<file path="src/rtl/game_sequencer_pkg.sv">
// Shared definitions for the game sequencer and the blocks that decode its
// state (display and score logic).
//   game_state_t      : FSM state encoding, also the value on the 'state' port
//   *_DEF             : default frame-tick timings, life count and last level
//   ready_countdown() : maps elapsed READY ticks to the 3/2/1 seconds digit
package game_sequencer_pkg;

    typedef enum logic [2:0] {
        S_IDLE      = 3'd0,
        S_READY     = 3'd1,
        S_PLAY      = 3'd2,
        S_PAUSE     = 3'd3,
        S_DYING     = 3'd4,
        S_LEVEL_UP  = 3'd5,
        S_GAME_OVER = 3'd6,
        S_WIN       = 3'd7
    } game_state_t;

    localparam int TICK_W          = 8;
    localparam int READY_TICKS_DEF = 120;
    localparam int DYING_TICKS_DEF = 90;
    localparam int LIVES_INIT_DEF  = 3;
    localparam int MAX_LEVEL_DEF   = 9;

    // Splits the READY period into thirds: first third shows 3, second 2,
    // last 1. Compares ticks*3 against total so no divider is needed.
    function automatic logic [1:0] ready_countdown(input logic [7:0] ticks,
                                                   input logic [7:0] total);
        logic [9:0] t3;
        logic [9:0] tot;
        t3  = 10'(ticks) * 10'd3;
        tot = 10'(total);
        if (t3 < tot)
            return 2'd3;
        else if (t3 < (tot << 1))
            return 2'd2;
        else
            return 2'd1;
    endfunction

endpackage

</file>
<file path="src/rtl/game_sequencer_tick_timer.sv">
// tick_timer: loadable saturating frame-tick counter.
//   clk, rst     : clock, asynchronous active-low reset
//   clr          : force the count to zero (wins over en)
//   en           : count one tick this cycle
//   load/load_val: latch a new target value
//   count_next   : value the counter takes at the next edge
//   done         : this enabled tick is the target-th tick since the last clear
module tick_timer
    import game_sequencer_pkg::*;
#(
    parameter int W = TICK_W
) (
    input  logic         clk,
    input  logic         rst,
    input  logic         clr,
    input  logic         en,
    input  logic         load,
    input  logic [W-1:0] load_val,
    output logic [W-1:0] count_next,
    output logic         done
);

    localparam logic [W:0] ONE = {{W{1'b0}}, 1'b1};

    logic [W-1:0] count;
    logic [W-1:0] target;

    always_comb begin
        count_next = count;
        if (clr)
            count_next = '0;
        else if (en && (count != '1))
            count_next = count + ONE[W-1:0];
    end

    // done does not look at clr: the owner derives clr from done, and a
    // completed count is exactly what causes that clear.
    assign done = en && (({1'b0, count} + ONE) >= {1'b0, target});

    always_ff @(posedge clk or negedge rst) begin
        if (!rst) begin
            count  <= '0;
            target <= '1;
        end else begin
            count <= count_next;
            if (load)
                target <= load_val;
        end
    end

endmodule

</file>
<file path="src/rtl/game_sequencer.sv">
// game_sequencer: top-level game flow controller
// (IDLE/READY/PLAY/PAUSE/DYING/LEVEL_UP/GAME_OVER/WIN).
//   clk, rst    : clock, asynchronous active-low reset
//   tick        : one-cycle frame pulse
//   start/pause : one-cycle requests from the keypad / PS/2 decoder
//   crash       : level, pacman/ghost collision
//   beans_clear : level, bean map empty
//   state       : current FSM state (game_state_t encoding)
//   run_en      : high only in PLAY
//   respawn     : one-cycle pulse, characters return home
//   bean_reload : one-cycle pulse, bean map refills
//   lives, level, countdown, over, win : status for display and score
// Pulse semantics: respawn and bean_reload are registered, high for exactly
// the one cycle after the edge that makes the transition, with no handshake.
// Consumers must act on them in that cycle.
module game_sequencer
    import game_sequencer_pkg::*;
#(
    parameter int READY_TICKS = READY_TICKS_DEF,
    parameter int DYING_TICKS = DYING_TICKS_DEF,
    parameter int LIVES_INIT  = LIVES_INIT_DEF,
    parameter int MAX_LEVEL   = MAX_LEVEL_DEF
) (
    input  logic       clk,
    input  logic       rst,
    input  logic       tick,
    input  logic       start,
    input  logic       pause,
    input  logic       crash,
    input  logic       beans_clear,
    output logic [2:0] state,
    output logic       run_en,
    output logic       respawn,
    output logic       bean_reload,
    output logic [1:0] lives,
    output logic [3:0] level,
    output logic [1:0] countdown,
    output logic       over,
    output logic       win
);

    localparam logic [7:0] READY_V      = 8'(READY_TICKS);
    localparam logic [7:0] DYING_V      = 8'(DYING_TICKS);
    localparam logic [1:0] LIVES_INIT_V = 2'(LIVES_INIT);
    localparam logic [3:0] MAX_LEVEL_V  = 4'(MAX_LEVEL);

    game_state_t cur;
    game_state_t nxt;

    logic       tmr_clr;
    logic       tmr_en;
    logic [7:0] tmr_load_val;
    logic [7:0] tmr_count_next;
    logic       tmr_done;

    assign state = cur;

    // Next-state decode. In PLAY, beans_clear beats crash, and crash beats
    // pause when several arrive together.
    always_comb begin
        nxt = cur;
        case (cur)
            S_IDLE, S_GAME_OVER, S_WIN:
                if (start) nxt = S_READY;
            S_READY:
                if (tmr_done) nxt = S_PLAY;
            S_PLAY:
                if (beans_clear)
                    nxt = (level >= MAX_LEVEL_V) ? S_WIN : S_LEVEL_UP;
                else if (crash)
                    nxt = S_DYING;
                else if (pause)
                    nxt = S_PAUSE;
            S_PAUSE:
                if (pause) nxt = S_PLAY;
            S_DYING:
                if (tmr_done) nxt = (lives == 2'd0) ? S_GAME_OVER : S_READY;
            S_LEVEL_UP:
                nxt = S_READY;
            default:
                nxt = S_IDLE;
        endcase
    end

    // Every state change restarts the count, so a tick arriving on the
    // transition cycle is not credited to the new state. The target is
    // loaded at the same time for whichever timed state is being entered.
    assign tmr_clr      = (nxt != cur);
    assign tmr_en       = tick && (cur != S_PAUSE);
    assign tmr_load_val = (nxt == S_DYING) ? DYING_V : READY_V;

    tick_timer #(.W(8)) u_tick_timer (
        .clk        (clk),
        .rst        (rst),
        .clr        (tmr_clr),
        .en         (tmr_en),
        .load       (tmr_clr),
        .load_val   (tmr_load_val),
        .count_next (tmr_count_next),
        .done       (tmr_done)
    );

    always_ff @(posedge clk or negedge rst) begin
        if (!rst) begin
            cur         <= S_IDLE;
            lives       <= 2'd0;
            level       <= 4'd1;
            countdown   <= 2'd0;
            run_en      <= 1'b0;
            respawn     <= 1'b0;
            bean_reload <= 1'b0;
            over        <= 1'b0;
            win         <= 1'b0;
        end else begin
            cur         <= nxt;
            respawn     <= 1'b0;
            bean_reload <= 1'b0;
            run_en      <= (nxt == S_PLAY);
            over        <= (nxt == S_GAME_OVER);
            win         <= (nxt == S_WIN);
            countdown   <= (nxt == S_READY) ? ready_countdown(tmr_count_next, READY_V)
                                            : 2'd0;
            case (cur)
                S_IDLE, S_GAME_OVER, S_WIN:
                    if (nxt == S_READY) begin
                        lives       <= LIVES_INIT_V;
                        level       <= 4'd1;
                        respawn     <= 1'b1;
                        bean_reload <= 1'b1;
                    end
                S_PLAY:
                    if ((nxt == S_DYING) && (lives != 2'd0))
                        lives <= lives - 2'd1;
                S_DYING:
                    if (nxt == S_READY)
                        respawn <= 1'b1;
                S_LEVEL_UP: begin
                    if (level < MAX_LEVEL_V)
                        level <= level + 4'd1;
                    respawn     <= 1'b1;
                    bean_reload <= 1'b1;
                end
                default: ;
            endcase
        end
    end

endmodule

</file>
<file path="config.mk">
export PLATFORM = ihp-sg13g2
export DESIGN_NAME = game_sequencer
export DESIGN_NICKNAME = d
export VERILOG_FILES = /design/src/rtl/game_sequencer_pkg.sv /design/src/rtl/game_sequencer_tick_timer.sv /design/src/rtl/game_sequencer.sv
export SDC_FILE = /design/constraint.sdc
export NUM_CORES = 1
export LEC_CHECK = 0
export ABC_AREA = 1
export BUFFER_PORTS_ARGS = -buffer_cell sg13g2_buf_2
export CELL_PAD_IN_SITES_DETAIL_PLACEMENT = 1
export CELL_PAD_IN_SITES_GLOBAL_PLACEMENT = 2
export CORE_MARGIN = 18
export CORE_UTILIZATION = 33
export DETAILED_ROUTE_END_ITERATION = 6
export GPL_TIMING_DRIVEN = 0
export HOLD_SLACK_MARGIN = 0.06
export PLACE_DENSITY = 0.87
export SLEW_MARGIN = 40
export SYNTH_ARGS = -nofsm -noshare
export SYNTH_HDL_FRONTEND = slang
export SYNTH_SLANG_ARGS = --single-unit
</file>
<file path="constraint.sdc">
create_clock -name clk -period 2.15 [get_ports clk]
set_input_delay 0.3225 -clock clk [delete_from_list [all_inputs] [get_ports clk]]
set_output_delay 0.3225 -clock clk [all_outputs]
set_load 0.01 [all_outputs]
</file>
==> flow_metrics.tcl, run 1 <==
set metrics [dict create \
    cts_buffers 5 \
    slew_violations 0 \
    fin_crit_sh_pct 112.0 \
    core_area_sq_mm 0.009253 \
    clockBufferDepth 2 \
    grt_pass1_wl_microns 11740 \
    setup_slack_ns -0.2588 \
    multi_input_area_sq_mm 0.001751 \
    syn_area_per_cell_sq_um 12.85 \
    syn_to_final_growth_pct 28.76 \
    rows 25 \
    start_util_pct 34.43 \
    setup-tns-final_ns -0.6424 \
    num-fill-cells 720 \
    r2r_slack_ns -0.26 \
    maxCapViolations 0 \
    routabilityCongestion 0.4641 \
    rsz0062_at_grt "yes" \
    timing.rr.start "u_tick_timer.count[0]" \
    io_pins 23 \
    route.metal4.wl_microns 118 \
    slowest_delay_ns 0.20 \
    final_common_cell "buf_1" \
    whs_ns 0.3274 \
    cts_max_level 2 \
    crit_type "reg -> reg" \
    synth.top_cell.area_share_pct 41.52 \
    power.total_mw 1.747 \
    ant_nets 0 \
    setup_viol 3 \
    drive_above_1_share_pct 31.95 \
    p_per_area_mw_per_mm2 425.8 \
    hold_start "level[3]" \
    n_tap_cell 0 \
    initialDrtViolationCount 65 \
    vias_per_cell 5.414 \
    wl_metal2_microns 4319 \
    final_cell_mix "buf_1 (47), inv_1 (41), buf_2 (36)" \
    drtPass1Iterations 4 \
    yosys.area.top_type "dfrbpq_1" \
    hold_path_class "reg -> reg" \
    slew_headroom_pct 89.44 \
    grt_pass1_vias 1894 \
    status "finished with violations" \
    crit_fanout 5 \
    tightest_slew_ns 0.2648 \
    die_w_microns 134.3 \
    routedWlPerCell_microns 21.86 \
    grt_start_max_net_pins 9 \
    p_leak_nw 302.9 \
    hold_viol 0 \
    period_needed_ns 2.409 \
    vdd_drop_max_mv 5.227 \
    synth_area_leaders "dfrbpq_1 (42%), nand2_1 (8.4%), inv_1 (7.5%), nor2_1 (7.5%), a21oi_1 (6.3%)" \
    diodes 0 \
    hold_path_end "level[3]" \
    ys.warnings.count 1 \
    path_common_cell "nand2_2" \
    drc 0 \
    dieHeight_microns 134.3 \
    route.metal3.wl_microns 2951 \
    syn_inst 248 \
    postRouteWirelength_microns 7390 \
    violations "negative setup slack" \
    grt_usage_pct 5.734 \
    ys_seq_area_share_pct 41.52 \
    cts_hold_buf 0 \
    via_count 1830 \
    cp.arrival_ns 2.49 \
    fin_skew_ns 0.004868 \
    portBuffers 22 \
    regArea_sq_mm 0.001328 \
    startpoint_type "flop" \
    ys_seq_elements 27 \
    worstSetupEndpointType "flop" \
    synth_cell_types 23 \
    crit_required_ns 2.23 \
    drv_fanout 0 \
    synth_area_sq_mm 0.003186 \
    antenna_found_initial 0 \
    cts_tree "done" \
    fin_nets 346 \
    root_buffer "buf_4" \
    worstRegToRegCells 27 \
    dieArea_sq_mm 0.01803 \
    slowest_stage "dfrbpq_2" \
    worstSkewPairLatency_ns 0.20 \
    worstHoldPathCells 2 \
    dp_hpwl_microns 5164 \
    max_freq_mhz 415.2 \
    clock_sinks 27 \
    r2r_end "countdown[0]" \
    overflow 0 \
    cts.clk_slew.worst_paths_ns 0.05 \
    syn-num-nets 255 \
]
## final cells by class
type	instances	share of cell area (%)
clock buffer	5	1.769
clock inverter	1	0.1327
inverter	45	6.192
multi-input combinational	176	42.68
sequential	27	32.38
timing repair buffer	84	16.85
## worst max path at each step
stage	from	endpoint	cells past startpoint
floorplan	u_tick_timer.count[0]	countdown[0]	25
global route	u_tick_timer.count[0]	countdown[0]	27
CTS	u_tick_timer.count[1]	countdown[0]	25
global placement	u_tick_timer.count[0]	countdown[0]	24
detailed placement	u_tick_timer.count[0]	countdown[0]	22
finish	u_tick_timer.count[0]	countdown[0]	27
## stage by stage
stage                     instance area, sq um  cells  util (%)  setup WS, ns
after detailed placement                  3422    275     36.98       -0.4675
after global placement                    3386    270     36.59       -0.4000
after floorplan                           3186    248         -       0.01444
final                                     4102    338     44.33       -0.2588
after CTS                                 3877    316     41.90       -0.1835
after global routing                      4102    338     44.33       -0.4784
## layer usage
metal,GRT usage (%),vias to the layer above,part of all wire (%)
Metal2,15.78,821,58
Metal1,-,990,-
Metal3,8.065,19,40
Metal5,0,-,0
Metal4,0.05251,0,1.6
## sequential cells by signal, summed over array words and instances (netlist names), 2 cells and up
| signal | cells |
|---|---|
| u_tick_timer.count | 8 |
| level | 4 |
| state | 3 |
| u_tick_timer.target | 3 |
| countdown | 2 |
| lives | 2 |
## cell usage after synthesis
master,instances
inv_1,44
nand2_1,37
nor2_1,33
dfrbpq_1,27
a21oi_1,22
nand3_1,15
nand2_2,12
nor3_1,10
o21ai_1,10
nor2_2,7
xnor2_1,5
a21o_1,4
a21oi_2,3
nand2b_1,3
xor2_1,3
a22oi_1,2
nand3b_1,2
nand4_1,2
nor2b_1,2
nor3_2,2
inv_2,1
nand2b_2,1
nor2b_2,1
## what timing repair did
action / in CTS / in global routing
pin swaps: 23 / 26
resized for setup: 29 / 24
setup buffers: 35 / 24
setup endpoints to repair: 10 / 9
## kinds of logic after synthesis
logic type      Yosys count  share of synthesized area, %
xor+xnor                  8                         3.645
flops                    27                         41.52
buf+inv                  45                         7.745
compound gates           41                         12.75
simple gates            127                         34.34
## worst max-delay path: cells and delay by family, from the launching register on
kind,cells,cell delay [ns]
AND/OR/NAND/NOR,24,1.79
buffers and inverters,3,0.32
flip-flops,1,0.20
## where the power goes
part	total, mW	switching (mW)	internal [mW]
Clock	0.199	0.111	0.0876
Sequential	0.907	0.0556	0.851
Combinational	0.641	0.366	0.275
No activity file was read; power rests on OpenSTA's default activity.
==> run 2: changes to the inputs <==
ABC_AREA = 0   (was 1)
CORE_UTILIZATION = 34   (was 33)
PLACE_DENSITY = 0.86   (was 0.87)
==> flow_metrics.tcl, run 2 <==
set metrics [dict create \
    core_area_sq_mm 0.01053 \
    vias_per_cell 6.500 \
    dieHeight_microns 139.9 \
    syn_inst 268 \
    clock_sinks 27 \
    start_util_pct 34.81 \
    hold_path_class "reg -> reg" \
    ant_nets 0 \
    drv_fanout 0 \
    fin_nets 330 \
    fin_skew_ns 0.01275 \
    synth_common_cells "nand2_1 (29), dfrbpq_1 (27), nor2_1 (25), o21ai_1 (25), inv_1 (17)" \
    initialDrtViolationCount 122 \
    cp.arrival_ns 2.09 \
    syn-num-nets 275 \
    drtPass1Iterations 4 \
    ys_seq_elements 27 \
    clockBufferDepth 2 \
    cts_tree "done" \
    postRouteWirelength_microns 8436 \
    synth_ff_type "dfrbpq_1" \
    crit_type "reg -> reg" \
    ys.warnings.count 1 \
    top_regs "u_tick_timer.count: 8 flops, level: 4 flops" \
    startpoint_type "flop" \
    syn_area_per_cell_sq_um 13.68 \
    p_per_area_mw_per_mm2 415.1 \
    regMostFlops "u_tick_timer.count" \
    hold_viol 0 \
    drive_above_1_share_pct 15.84 \
    io_pins 23 \
    slew_violations 0 \
    final_cell_mix "buf_2 (33), nand2_1 (28), dfrbpq_1 (27)" \
    r2r_slack_ns 0.15 \
    tightest_slew_ns 0.3810 \
    dieArea_sq_mm 0.01956 \
    diodes 0 \
    final_common_cell "buf_2" \
    timing.rr.start "u_tick_timer.count[0]" \
    n_tap_cell 0 \
    hold_path_end "lives[1]" \
    cts_max_level 2 \
    crit_fanout 8 \
    slowest_delay_ns 0.24 \
    worstPathCellList "buf_8 -> buf_4 -> and3_1 -> buf_8 -> buf_2 -> and4_1 -> a21oi_1 -> nor2b_1 -> nand3b_1 -> a22oi_1 -> and3_1 -> and4_1 -> nor3_2" \
    whs_ns 0.3363 \
    slew_headroom_pct 84.81 \
    setup_viol 0 \
    antenna_found_initial 0 \
    synth_cell_types 29 \
    largest_reg_flops 8 \
    syn_to_final_growth_pct 13.66 \
    worstRegToRegCells 13 \
    via_count 2093 \
    drc 0 \
    power.total_mw 1.730 \
    hold_start "lives[1]" \
    max_freq_mhz 498.9 \
    grt_usage_pct 6.117 \
    fin_crit_sh_pct 93.23 \
    yosys.area.top_type "dfrbpq_1" \
    synth_area_leaders "dfrbpq_1 (36%), o21ai_1 (6.2%), nand2_1 (5.7%), nor2_1 (4.9%), a21oi_1 (3.2%)" \
    rows 27 \
    routedWlPerCell_microns 26.20 \
    num-fill-cells 794 \
    portBuffers 22 \
    slowest_stage "and4_1" \
    ys_seq_area_share_pct 36.07 \
    worstSkewPairLatency_ns 0.21 \
    root_buffer "buf_4" \
    dp_hpwl_microns 6551 \
    grt_start_max_net_pins 9 \
    die_w_microns 139.9 \
    status "complete, no violations" \
    grt_pass1_vias 2171 \
    cts_hold_buf 0 \
    crit_required_ns 2.24 \
    synth.top_cell.area_share_pct 36.07 \
    worstSetupEndpointType "flop" \
    synth.most_common_cell "nand2_1" \
    overflow 0 \
    grt_pass1_wl_microns 13530 \
    setup-tns-final_ns 0 \
    routabilityCongestion 0.4706 \
    cts.clk_slew.worst_paths_ns 0.06 \
    vdd_drop_max_mv 2.413 \
    postPlaceCellArea_sq_mm 0.004004 \
    cts_buffers 5 \
    synth_area_sq_mm 0.003667 \
    r2r_end "countdown[0]" \
    maxCapViolations 0 \
    worstHoldPathCells 2 \
    period_needed_ns 2.004 \
    p_leak_nw 385.2 \
    finish.instance_area_sq_mm 0.004168 \
]
run 2: cells by family after synthesis:
logic type | count (synthesis) | synth area share (%)
buffers and inverters | 34 | 7.522
AND/OR/NAND/NOR | 131 | 32.86
AO/OA/AOI/OAI | 62 | 17.61
XOR/XNOR | 10 | 3.959
flip-flops | 27 | 36.07
multiplexers | 4 | 1.979
run 2: per-layer routing:
layer,wire length (microns),GRT usage [%],part of all wire [%],vias to the layer above
Metal2,4482,15.13,53,996
Metal4,100,0,1.2,2
Metal3,3838,9.960,45,32
Metal5,13,0,0.15,-
Metal1,-,-,-,1063
run 2: timing repair:
item / 4_1_cts / 5_1_grt
setup buffers: 4 / 3
endpoints found under the setup margin: 11 / 10
gates cloned: 0 / 0
pin swaps: 2 / 4
resized for setup: 3 / 7
run 2: worst max path at each step:
stage	slack, ns	startpoint	cells past startpoint	end
after CTS	0.01	u_tick_timer.count[0]	15	level[2]
after detailed placement	-0.15	u_tick_timer.count[0]	15	level[2]
after global placement	0.33	u_tick_timer.count[0]	11	countdown[0]
final	0.15	u_tick_timer.count[0]	13	countdown[0]
after global routing	-0.003	u_tick_timer.count[0]	15	level[2]
after floorplan	0.55	u_tick_timer.count[0]	11	countdown[0]
run 2: per-stage QoR:
stage                     utilization [%]  worst slack [ns]  cells
after floorplan                         -            0.5507    268
after global placement              36.71            0.3276    290
after detailed placement            38.02           -0.1453    309
after CTS                           39.12           0.01294    319
after global routing                39.57         -0.002675    322
final                               39.57            0.1455    322
run 2: report_power, final:
part	internal (mW)	switching, mW
clock network	0.0876	0.111
logic	0.308	0.400
registers	0.778	0.0446
run 2: final cells by class:
| class | instances | area [sq um] | area share [%] |
|---|---|---|---|
| multi-input combinational | 207 | 2079 | 49.89 |
| buffer | 15 | 168.7 | 4.049 |
| clock inverter | 1 | 5.443 | 0.1306 |
| clock buffer | 5 | 72.58 | 1.741 |
| sequential | 27 | 1323 | 31.74 |
| inverter | 19 | 107.1 | 2.569 |
| timing repair buffer | 48 | 411.9 | 9.882 |
run 2: critical path: cells and delay by family, from the launching register on:
| family | cells | cell delay, ns |
|---|---|---|
| buffers and inverters | 4 | 0.38 |
| and+or+nand+nor | 7 | 1.11 |
| AOI/OAI and AO/OA | 2 | 0.20 |
| DFF | 1 | 0.20 |
==> run 3: changes to the inputs <==
CORE_ASPECT_RATIO = 1.75   (was unset)
==> flow_metrics.tcl, run 3 (synthesis gave the netlist of run 2 again) <==
set metrics [dict create \
    initialDrtViolationCount 120 \
    core_area_sq_mm 0.01065 \
    worstSkewPairLatency_ns 0.19 \
    largest_reg_flops 8 \
    cp.arrival_ns 2.07 \
    post-route-util_pct 39.28 \
    slew_headroom_pct 88.54 \
    crit_fanout 8 \
    vias_per_cell 6.690 \
    whs_ns 0.3324 \
    n_tap_cell 0 \
    worstPathCellList "buf_8 -> buf_4 -> and3_1 -> buf_8 -> buf_4 -> a21o_1 -> nand2_1 -> a21oi_1 -> nor2_2 -> buf_1 -> o21ai_1 -> nor2_1 -> and2_1 -> a221oi_1" \
    setup_slack_ns 0.1387 \
    dp_slack_ns -0.2577 \
    routedWlPerCell_microns 28.65 \
    rows 36 \
    cts_buffers 5 \
    slowest_stage "o21ai_1" \
    p_per_area_mw_per_mm2 418.7 \
    dieArea_sq_mm 0.01985 \
    io_pins 23 \
    routabilityCongestion 0.4697 \
    top_regs "u_tick_timer.count: 8 flops, level: 4 flops" \
    fin_nets 331 \
    cts_tree "done" \
    dieHeight_microns 173.4 \
    hold_path_class "reg -> reg" \
    r2r_slack_ns 0.14 \
    setup_viol 0 \
    period_needed_ns 2.011 \
    worstHoldPathCells 2 \
    cts_max_level 2 \
    syn_to_final_growth_pct 14.05 \
    die_w_microns 114.5 \
    cp_top_family "compound AO/OA/AOI/OAI gates" \
    path_buf_inv 5 \
    timing.rr.start "u_tick_timer.count[0]" \
    final_cell_mix "buf_2 (32), nand2_1 (28), dfrbpq_1 (27)" \
    startpoint_type "flop" \
    drtPass1Iterations 4 \
    fin_crit_sh_pct 93.55 \
    worstSetupEndpointType "flop" \
    overflow 0 \
    fin_skew_ns 0.003104 \
    final_common_cell "buf_2" \
    root_buffer "buf_4" \
    cts.clk_slew.worst_paths_ns 0.05 \
    start_util_pct 34.44 \
    cts_hold_buf 0 \
    finish.instance_area_sq_mm 0.004182 \
    tightest_slew_ns 0.2874 \
    status "complete, no violations" \
    slew_violations 0 \
    grt_usage_pct 6.609 \
    r2r_end "level[1]" \
    hold_start "lives[1]" \
    clockBufferDepth 2 \
    drive_above_1_share_pct 16.10 \
    crit_type "reg -> reg" \
    grt_pass1_wl_microns 14550 \
    drc 0 \
    p_leak_nw 387.9 \
    grt_start_max_net_pins 9 \
    portBuffers 22 \
    hold_path_end "lives[1]" \
    slowest_delay_ns 0.21 \
    hold_viol 0 \
    dp_hpwl_microns 7357 \
    crit_required_ns 2.21 \
    postRouteWirelength_microns 9255 \
    drv_fanout 0 \
    worstRegToRegCells 14 \
    postPlaceCellArea_sq_mm 0.004004 \
    maxCapViolations 0 \
    clock_sinks 27 \
    max_freq_mhz 497.2 \
    antenna_found_initial 0 \
    ant_nets 0 \
    grt_pass1_vias 2121 \
    diodes 0 \
    vdd_drop_max_mv 2.204 \
    via_count 2161 \
    finalNonFillerCells 323 \
    regMostFlops "u_tick_timer.count" \
    post-place-cells 309 \
]
-- run 3: changes by cell type in the layout (fill, tap and decap cells not counted), sizes merged --
cell and delta:
buf +1
-- run 3: through the flow --
step / power, mW / setup TNS [ns]
2_1_floorplan: 1.304 / 0
3_5_place_dp: 1.536 / -1.000
5_1_grt: 1.859 / -0.03763
6_report: 1.751 / 0
4_1_cts: 1.750 / 0
3_3_place_gp: 1.488 / 0
-- run 3: final cells by class --
cell class                      count  area (sq um)
Buffer                             15         168.7
Timing Repair Buffer               49         424.6
Clock inverter                      1         5.443
Inverter                           19         107.1
Fill cell                         815          6465
Clock buffer                        5         72.58
Sequential cell                    27          1323
Multi-Input combinational cell    207          2081
-- run 3: how the worst max path moves through the flow --
stage	start	to	slack [ns]	cells past startpoint
global route	state[0]	countdown[0]	-0.02	14
detailed placement	u_tick_timer.count[0]	level[2]	-0.26	15
floorplan	u_tick_timer.count[0]	countdown[0]	0.55	11
global placement	u_tick_timer.count[0]	countdown[0]	0.22	11
finish	u_tick_timer.count[0]	level[1]	0.14	14
CTS	u_tick_timer.count[4]	countdown[0]	0.02	14
-- run 3: routing by layer --
layer	up-vias	wire, microns	share of wire [%]	track usage [%]
Metal5	-	0	0	0
Metal4	0	785	8.5	1.019
Metal3	83	2999	32	7.263
Metal2	1010	5470	59	19.31
Metal1	1068	-	-	-
-- run 3: worst reg2reg max path, delay by kind of cell (launching register included) --
kind	cells	stage delay, ns
simple gates	5	0.62
compound gates	4	0.62
buf+inv	5	0.46
flops	1	0.20
-- run 3: timing repair --
action	CTS	global route
hold endpoints to repair	0	0
setup buffers	4	4
resized for setup	5	6
endpoints found under the setup margin	9	6
pin swaps	2	3
-- run 3: power by group --
group	switching [mW]	total [mW]	internal, mW
Combinational	0.419	0.732	0.313
Clock	0.109	0.197	0.0877
Sequential	0.0439	0.822	0.778
